`src/rtl/mhp_pkg.sv`:
```
// rtl/mhp_pkg.sv - shared MHP frame constants, header offsets and parser state encoding
// Purpose: common definitions for frame_assembly / frame_parser.
// Ports: none (package).
package mhp_pkg;

  localparam int HDR_BYTES     = 7;
  localparam int PAYLOAD_BYTES = 42;

  // Big-endian header byte offsets.
  localparam int DST_OFS  = 0;
  localparam int SRC_OFS  = 2;
  localparam int SIZE_OFS = 4;
  localparam int CTRL_OFS = 6;

  localparam logic [6:0] TYPE_PING = 7'h3;

  typedef enum logic [2:0] {
    ST_IDLE,
    ST_HDR,
    ST_PAY,
    ST_DONE,
    ST_WAIT
  } state_e;

endpackage

```
`src/rtl/frame_parser.sv`:
```
// rtl/frame_parser.sv - drains one MHP frame from the RX FIFO and presents decoded fields
// Purpose: read header + payload bytes, unpack dst/src/size/dir/type/payload,
//          hold them with o_valid until i_ack.
// Ports:
//   i_clk, i_rst        clock, async active-high reset
//   i_rdata, i_rready   RX FIFO byte (valid cycle after o_rreq) and not-empty flag
//   o_rreq              registered one-byte read request
//   o_dst/o_src/o_size  header fields
//   o_dir/o_type        control byte split
//   o_payload           payload, byte 0 in the top byte lane
//   o_valid, i_ack      frame handshake
//   o_err               one-cycle pulse when size exceeds payload capacity
module frame_parser #(
  parameter int PAYLOAD_BYTES = mhp_pkg::PAYLOAD_BYTES
) (
  input  logic                       i_clk,
  input  logic                       i_rst,
  input  logic [7:0]                 i_rdata,
  input  logic                       i_rready,
  output logic                       o_rreq,
  output logic [15:0]                o_dst,
  output logic [15:0]                o_src,
  output logic [15:0]                o_size,
  output logic                       o_dir,
  output logic [6:0]                 o_type,
  output logic [8*PAYLOAD_BYTES-1:0] o_payload,
  output logic                       o_valid,
  input  logic                       i_ack,
  output logic                       o_err
);
  import mhp_pkg::ST_IDLE;
  import mhp_pkg::ST_HDR;
  import mhp_pkg::ST_PAY;
  import mhp_pkg::ST_DONE;
  import mhp_pkg::ST_WAIT;
  import mhp_pkg::state_e;
  import mhp_pkg::HDR_BYTES;
  import mhp_pkg::DST_OFS;
  import mhp_pkg::SRC_OFS;
  import mhp_pkg::SIZE_OFS;
  import mhp_pkg::CTRL_OFS;

  localparam int PW = 8 * PAYLOAD_BYTES;

  state_e          state_q, state_d;
  logic            rreq_q, rreq_d;
  logic            rd_pend_q, rd_pend_d;
  logic [16:0]     req_cnt_q, req_cnt_d;
  logic [16:0]     rx_cnt_q, rx_cnt_d;
  logic [15:0]     dst_q, dst_d;
  logic [15:0]     src_q, src_d;
  logic [15:0]     size_q, size_d;
  logic [7:0]      ctrl_q, ctrl_d;
  logic [PW-1:0]   payload_q, payload_d;
  logic            valid_q, valid_d;
  logic            err_q, err_d;

  logic [16:0]     full_len;
  logic [16:0]     req_limit;
  logic [16:0]     pay_idx;
  logic [16:0]     lane;
  logic [PW-1:0]   byte_ext;

  // Size is only trustworthy once bytes 4 and 5 are in (rx_cnt >= 6); before
  // that the request limit is the fixed header length.
  assign full_len  = 17'(HDR_BYTES) + {1'b0, size_q};
  assign req_limit = (rx_cnt_q > 17'd5) ? full_len : 17'(HDR_BYTES);
  assign pay_idx   = rx_cnt_q - 17'(HDR_BYTES);
  assign lane      = 17'(PAYLOAD_BYTES - 1) - pay_idx;
  assign byte_ext  = PW'(i_rdata);

  always_comb begin
    state_d   = state_q;
    rreq_d    = 1'b0;
    rd_pend_d = rreq_q;
    req_cnt_d = req_cnt_q;
    rx_cnt_d  = rx_cnt_q;
    dst_d     = dst_q;
    src_d     = src_q;
    size_d    = size_q;
    ctrl_d    = ctrl_q;
    payload_d = payload_q;
    valid_d   = valid_q;
    err_d     = 1'b0;

    if ((state_q == ST_HDR || state_q == ST_PAY) && i_rready && (req_cnt_q < req_limit)) begin
      rreq_d    = 1'b1;
      req_cnt_d = req_cnt_q + 17'd1;
    end

    case (state_q)
      ST_IDLE: begin
        payload_d = '0;
        req_cnt_d = '0;
        rx_cnt_d  = '0;
        if (i_rready && !valid_q) state_d = ST_HDR;
      end
      ST_HDR: begin
        if (rd_pend_q) begin
          rx_cnt_d = rx_cnt_q + 17'd1;
          case (rx_cnt_q)
            17'(DST_OFS):      dst_d[15:8]  = i_rdata;
            17'(DST_OFS + 1):  dst_d[7:0]   = i_rdata;
            17'(SRC_OFS):      src_d[15:8]  = i_rdata;
            17'(SRC_OFS + 1):  src_d[7:0]   = i_rdata;
            17'(SIZE_OFS):     size_d[15:8] = i_rdata;
            17'(SIZE_OFS + 1): size_d[7:0]  = i_rdata;
            17'(CTRL_OFS): begin
              ctrl_d  = i_rdata;
              state_d = (size_q == 16'd0) ? ST_DONE : ST_PAY;
            end
            default: ;
          endcase
        end
      end
      ST_PAY: begin
        if (rd_pend_q) begin
          rx_cnt_d = rx_cnt_q + 17'd1;
          // Payload was zeroed in IDLE, so OR-ing the byte into its lane is enough.
          if (pay_idx < 17'(PAYLOAD_BYTES)) payload_d = payload_q | (byte_ext << {lane, 3'b000});
          if (rx_cnt_q + 17'd1 == full_len) state_d = ST_DONE;
        end
      end
      ST_DONE: begin
        valid_d = 1'b1;
        err_d   = (size_q > 16'(PAYLOAD_BYTES));
        state_d = ST_WAIT;
      end
      ST_WAIT: begin
        if (i_ack) begin
          valid_d = 1'b0;
          state_d = ST_IDLE;
        end
      end
      default: state_d = ST_IDLE;
    endcase
  end

  always_ff @(posedge i_clk or posedge i_rst) begin
    if (i_rst) begin
      state_q   <= ST_IDLE;
      rreq_q    <= 1'b0;
      rd_pend_q <= 1'b0;
      req_cnt_q <= '0;
      rx_cnt_q  <= '0;
      dst_q     <= '0;
      src_q     <= '0;
      size_q    <= '0;
      ctrl_q    <= '0;
      payload_q <= '0;
      valid_q   <= 1'b0;
      err_q     <= 1'b0;
    end else begin
      state_q   <= state_d;
      rreq_q    <= rreq_d;
      rd_pend_q <= rd_pend_d;
      req_cnt_q <= req_cnt_d;
      rx_cnt_q  <= rx_cnt_d;
      dst_q     <= dst_d;
      src_q     <= src_d;
      size_q    <= size_d;
      ctrl_q    <= ctrl_d;
      payload_q <= payload_d;
      valid_q   <= valid_d;
      err_q     <= err_d;
    end
  end

  assign o_rreq    = rreq_q;
  assign o_dst     = dst_q;
  assign o_src     = src_q;
  assign o_size    = size_q;
  assign o_dir     = ctrl_q[7];
  assign o_type    = ctrl_q[6:0];
  assign o_payload = payload_q;
  assign o_valid   = valid_q;
  assign o_err     = err_q;

endmodule

```
`config.mk`:
```
export PLATFORM = ihp-sg13g2
export DESIGN_NAME = frame_parser
export DESIGN_NICKNAME = d
export VERILOG_FILES = /design/src/rtl/mhp_pkg.sv /design/src/rtl/frame_parser.sv
export SDC_FILE = /design/constraint.sdc
export NUM_CORES = 1
export LEC_CHECK = 0
export ABC_AREA = 1
export BUFFER_PORTS_ARGS = -buffer_cell sg13g2_buf_4
export CAP_MARGIN = 10
export CELL_PAD_IN_SITES_DETAIL_PLACEMENT = 0
export CELL_PAD_IN_SITES_GLOBAL_PLACEMENT = 1
export CORE_ASPECT_RATIO = 1.5
export CORE_MARGIN = 20
export CORE_UTILIZATION = 25
export CTS_CLUSTER_SIZE = 8
export DETAILED_ROUTE_END_ITERATION = 10
export HOLD_SLACK_MARGIN = 0.06
export PLACE_DENSITY = 0.48
export SLEW_MARGIN = 40
export SYNTH_ARGS = -nofsm -noshare
export SYNTH_HDL_FRONTEND = slang
export SYNTH_SLANG_ARGS = --single-unit
```
`constraint.sdc`:
```
create_clock -name i_clk -period 17.8 [get_ports i_clk]
set_clock_uncertainty 0.2 [all_clocks]
set_input_delay 1.78 -clock i_clk [delete_from_list [all_inputs] [get_ports i_clk]]
set_output_delay 1.78 -clock i_clk [all_outputs]
set_load 0.005 [all_outputs]
```
==> results_dict.tcl, run 1 <==
set metrics [dict create \
    status "finished, final reports clean" \
    worstSetupStartpointType "input pin" \
    metal4_length_um 1560 \
    fmax_ghz 0.278 \
    rrSetupSlack_ps 14240 \
    yosys.cell_types.count 29 \
    hold_violations 0 \
    diodes 0 \
    ys_warn_count 1 \
    cts_buffers 64 \
    required_ps 17710 \
    drv_fanout 0 \
    cts_tree "built" \
    avgRoutedWirePerCell_um 41.4 \
    p_int_mw 2.08 \
    crit_type "input pin to asynchronous set/reset pin" \
    first_global_vias 18115 \
    initial_core_util 0.253 \
    clkPwrFrac 0.299 \
    core_um2 146000 \
    syn_nets 2249 \
    fin_crit_sh 0.202 \
    io_buffers 406 \
    ctsLongestPathBuffers 3 \
    synthTopCellsByArea "dfrbpq_1, a21oi_1, nor2_1" \
    cts.hold.buffers_added 1 \
    fillers 9634 \
    gp_congestion 0.583 \
    fp.dieH_um 510 \
    drt_iter0_drc 628 \
    place_ws_ps 13830 \
    p_sw_frac 0.263 \
    synthDominantCellAreaShare 0.576 \
    critPathLaunch "i_rst" \
    final_antenna_net_count 0 \
    drc 0 \
    antenna_found_initial 0 \
    tightestPinTransition_ps 639 \
    nets 2780 \
    p_seq_frac 0.500 \
    finalNonFillerCells 2769 \
    worstPathArrival_ps 3510 \
    combPwrFrac 0.201 \
    grt_pass1_wl_um 162000 \
    synth_commonest_cells "dfrbpq_1, a21oi_1, nor2_1" \
    wl_metal3_um 52100 \
    fin_area_um2 45700 \
    cts_setup_buffers 0 \
    hp-start "o_payload[85]" \
    period_minus_slack_ps 3600 \
    cts_resized 0 \
    p_per_area_nw_per_um2 61.8 \
    clkTransAtPathRegs_ps 30 \
    cts_root_buf "buf_16" \
    dp_hpwl_um 94900 \
    drt_pre_antenna_iters 4 \
    dpl_cell_area_um2 42700 \
    grt_max_degree 9 \
    ios 407 \
    ys_seq_area_frac 0.576 \
    p_sw_mw 0.742 \
    grt_usage 0.0815 \
    routed_wl_um 115000 \
    rr_worst_depth 18 \
    n_tap_cell 0 \
    vias 17021 \
    finalPower_mw 2.83 \
    worstHoldPathCells 2 \
    holdPathEnd "o_payload[85]" \
    setup_viol 0 \
    synth.cell_area_um2 36800 \
    netlist_instances 2237 \
    cp-end-kind "asynchronous set/reset pin" \
    die_area_um2 180000 \
    min_path_type "flop to flop" \
    reg2reg_from "rx_cnt_q[1]" \
    place_inst 2701 \
    cts_sinks 433 \
    synth_ff_type "dfrbpq_1" \
    drv_cap 0 \
    reg2reg_to "o_payload[310]" \
    avgViaCountPerCell 6.15 \
    syn_to_final_growth_pct 24.3 \
    chipWidth_um 353 \
    p_leak_nw 6500 \
    cp_max_fo 8 \
    drv_slew 0 \
    rows 123 \
    timing.setup.tns_ps 0 \
    layout-drive-gt1-share 0.207 \
    fin_ws_ps 14200 \
    rsz0062_at_grt "false" \
    synth_most_common_cell "dfrbpq_1" \
    clk_latency_ps 300 \
    synth_top_area_cell "dfrbpq_1" \
    overflow 0 \
    wl_metal2_um 61100 \
    synth_seq_cells 433 \
    postSynthAreaPerCell_um2 16.5 \
    slew_headroom 0.745 \
    fin_hold_ws_ps 81.7 \
    ir_drop_mv 0.975 \
    cts_max_level 3 \
    fin_util 0.314 \
]
==> routing by layer <==
layer | track usage | part of all wire
Metal5 | 0 | 0.000026
Metal4 | 0.00124 | 0.014
Metal3 | 0.132 | 0.45
Metal2 | 0.199 | 0.53
==> cells by family after synthesis <==
kind of cell              synth area share
and+or+nand+nor                      0.216
AOI/OAI and AO/OA                    0.109
DFF                                  0.576
buffers and inverters               0.0837
xor gates and xnor gates            0.0150
==> how the worst max path moves through the flow <==
stage | slack (ps) | cells past startpoint | to
finish | 14200 | 8 | o_payload[33]
global route | 13810 | 18 | o_payload[314]
CTS | 14130 | 18 | o_payload[314]
detailed placement | 13830 | 8 | o_payload[31]
global placement | 13920 | 8 | o_payload[31]
floorplan | 8330 | 1 | ctrl_q[0]
==> worst max-delay path: stages <==
cell and delay, ps:
buf_4 60, inv_1 190, buf_1 250, buf_1 250
buf_1 270, buf_1 200, buf_1 240, buf_1 260
==> power groups by stage <==
stage	Combinational (mW)	Clock (mW)	Sequential, mW
2_1_floorplan	0.336	0	1.44
3_3_place_gp	0.572	0	1.42
3_5_place_dp	0.575	0	1.42
6_report	0.567	0.845	1.41
4_1_cts	0.578	0.851	1.41
5_1_grt	0.636	0.886	1.42
==> state kept, by name (all words and copies together) (netlist names) <==
register and flops:
o_size 16, o_dst 16, o_rreq 1, state_q 3
o_valid 1, o_src 16, rx_cnt_q 17, o_payload 336
rd_pend_q 1, req_cnt_q 17, ctrl_q 8, o_err 1
==> layout by cell type, fill, tap and decap left out, types with 3 or more instances in the layout <==
cell type,synthesis,layout
buf_16,0,66
nand2_2,33,33
and2_1,67,67
nor2_2,13,13
nor2b_1,5,5
inv_2,3,3
nor3_1,43,43
xnor2_1,29,29
a21oi_1,357,357
nand2_1,188,188
buf_1,134,270
dfrbpq_1,433,433
nor3_2,51,51
nand2b_1,11,11
o21ai_1,81,81
xor2_1,9,9
nor2_1,292,292
nand3_1,117,117
inv_1,204,205
nand4_1,76,76
buf_4,29,406
nor4_1,7,7
==> final cells by class <==
cell class,count,area [µm²],share of cell area
repair buffers,677,7870,0.172
inverters,208,1140,0.0250
multi-input cells,1384,12500,0.274
clock buffers,66,2990,0.0655
clock inverters,1,5.44,0.000119
flip-flops and latches,433,21200,0.464
(Power assumes the default switching activity.)
==> inputs of run 2 (changes only) <==
PLACE_DENSITY = 0.5   (was 0.48)
clock period = 3.2 ns   (was 17.8 ns; I/O delays follow)
==> run 2 against run 1 <==
Clock-buffer cell count did not move. Sequential share of layout area fell by 0.76 points. Power rose to 5.6 times the previous value. Global-route usage rose by 0.073 points. Utilization rose by 0.52 points. Register-to-register slack got worse by 14000 ps. First-iteration DRC count rose by 23%. Flip-flop and latch count did not move. Sequential power rose to 5.6 times the previous value. Highest routed layer unchanged. Largest cell class unchanged. Largest power group unchanged. Setup slack got worse by 14000 ps. Critical path depth rose by 9. Design area rose by 1.7%.
==> results_dict.tcl, run 2 (synthesis gave the netlist of run 1 again) <==
set metrics [dict create \
    ios 407 \
    crit_type "flop to flop" \
    fin_crit_sh 0.899 \
    vias 17219 \
    chipWidth_um 353 \
    fillers 9656 \
    min_path_type "flop to flop" \
    p_per_area_nw_per_um2 339 \
    first_global_vias 18393 \
    cp_slowest_cell "nor3_1" \
    clkTransAtPathRegs_ps 30 \
    cts_buffers 64 \
    gp_congestion 0.588 \
    largest_reg_flops 336 \
    die_area_um2 180000 \
    avgViaCountPerCell 6.09 \
    cp.buffers_inverters 1 \
    drv_fanout 0 \
    layout_commonest_cell "dfrbpq_1" \
    register_area_um2 21200 \
    diodes 0 \
    drt_iter0_drc 772 \
    setup_viol 0 \
    hold_violations 0 \
    cp_max_fo 8 \
    drv_slew 0 \
    avgRoutedWirePerCell_um 40.9 \
    cts_sinks 433 \
    drv_cap 0 \
    n_tap_cell 0 \
    drc 0 \
    routed_wl_um 116000 \
    core_um2 146000 \
    crit_top_cell "nand2_1" \
    rsz0062_at_grt "false" \
    period_minus_slack_ps 2880 \
    finalPower_mw 15.8 \
    syn_to_final_growth_pct 26.3 \
    path_cells "nand3_1 > nand2_1 > nand2_1 > nand2_2 > nand2_1 > nand2_1 > nand3_1 > nor2_2 > nand3_1 > o21ai_1 > nand2_1 > nand2_1 > nand3_1 > buf_1 > nor3_1 > nand3_1 > a21oi_1" \
    hp-start "o_payload[247]" \
    worstSetupStartpointType "flop" \
    overflow 0 \
    fmax_ghz 0.348 \
    dp_hpwl_um 95000 \
    slew_headroom 0.770 \
    drt_pre_antenna_iters 4 \
    cts_root_buf "buf_16" \
    cts_max_level 3 \
    nets 2839 \
    layout_common_cells "dfrbpq_1, buf_4, a21oi_1, nor2_1, buf_1" \
    ctsLongestPathBuffers 3 \
    grt_usage 0.0822 \
    layout-drive-gt1-share 0.217 \
    critPathMaxStageDelay_ps 340 \
    grt_pass1_wl_um 162000 \
    ir_drop_mv 5.64 \
    multiInputGateArea_um2 12500 \
    clk_latency_ps 310 \
    status "finished, final reports clean" \
    initial_core_util 0.253 \
    required_ps 3170 \
    grt_max_degree 9 \
    timing.setup.tns_ps 0 \
    tightestPinTransition_ps 577 \
    io_buffers 406 \
    fp.dieH_um 510 \
    cp-end-kind "flop" \
    reg2reg_from "rx_cnt_q[1]" \
    cts_tree "built" \
    cp_top_family "simple AND/OR/NAND/NOR gates" \
    worstPathArrival_ps 2850 \
    rows 123 \
    antenna_found_initial 1 \
    critPathLaunch "rx_cnt_q[1]" \
    p_leak_nw 6460 \
    final_antenna_net_count 0 \
]
[run 2: cell types whose count changed in the layout (fill, tap and decap cells not counted)]
cell / before / now
nor2_2: 13 / 14
buf_8: 0 / 13
buf_1: 270 / 289
inv_4: 1 / 2
buf_16: 66 / 67
nor2_1: 292 / 291
buf_2: 0 / 21
inv_1: 205 / 204
dlygate4sd3_1: 1 / 2
buf_4: 406 / 410
[run 2: power breakdown]
| group | switching, mW | total (mW) | internal [mW] |
|---|---|---|---|
| sequential | 0.168 | 7.86 | 7.70 |
| combinational | 2.34 | 3.25 | 0.911 |
| clock | 1.66 | 4.66 | 3.00 |
| total | 4.16 | 15.8 | 11.6 |
[run 2: worst register-to-register path, stage delays in order (launching register included)]
cell	delay, ps
dfrbpq_1	260
nand3_1	210
nand2_1	130
nand2_1	110
nand2_2	70
nand2_1	70
nand2_1	70
nand3_1	130
nor2_2	110
nand3_1	120
o21ai_1	60
nand2_1	60
nand2_1	150
nand3_1	130
buf_1	270
nor3_1	350
nand3_1	150
a21oi_1	100
[run 2: final timing paths]
kind	to	slack, ps	cells past startpoint
max	o_payload[44]	320	17
min	o_payload[247]	80	2
max reg2reg	o_payload[44]	320	17
min reg2reg	o_payload[247]	80	2
max in group asynchronous	o_payload[161]	1750	6
min in group asynchronous	o_payload[184]	250	3
[run 2: area by class of cell]
class / count / area share
flip-flops and latches: 433 / 0.456
multi-input cells: 1384 / 0.269
repair buffers: 736 / 0.185
clock buffers: 66 / 0.0644
inverters: 208 / 0.0247
clock inverters: 1 / 0.000117
[run 2: layer usage]
metal	vias to the layer above	wire [µm]	GRT usage
Metal5	-	15	0
Metal4	2	873	0
Metal3	192	52300	0.133
Metal2	8161	62500	0.203
Metal1	8864	-	-
[run 2: timing repair]
action                     4_1_cts  5_1_grt
setup endpoints to repair        0       83
hold endpoints to repair         3        0
resized for setup                0        1
hold buffers                     2        0
setup buffers                    0       10
[run 2: stage by stage]
step / setup WS, ps / cells / util / hold WS (ps) / cell area (µm²)
2_1_floorplan: 607 / 2237 / - / 0.341 / 36800
3_3_place_gp: 154 / 2747 / 0.298 / 40.7 / 43300
3_5_place_dp: 49.5 / 2749 / 0.298 / 31.4 / 43300
4_1_cts: 19.0 / 2818 / 0.318 / 86.0 / 46300
5_1_grt: 6.90 / 2828 / 0.320 / 96.6 / 46500
6_report: 324 / 2828 / 0.320 / 83.8 / 46500
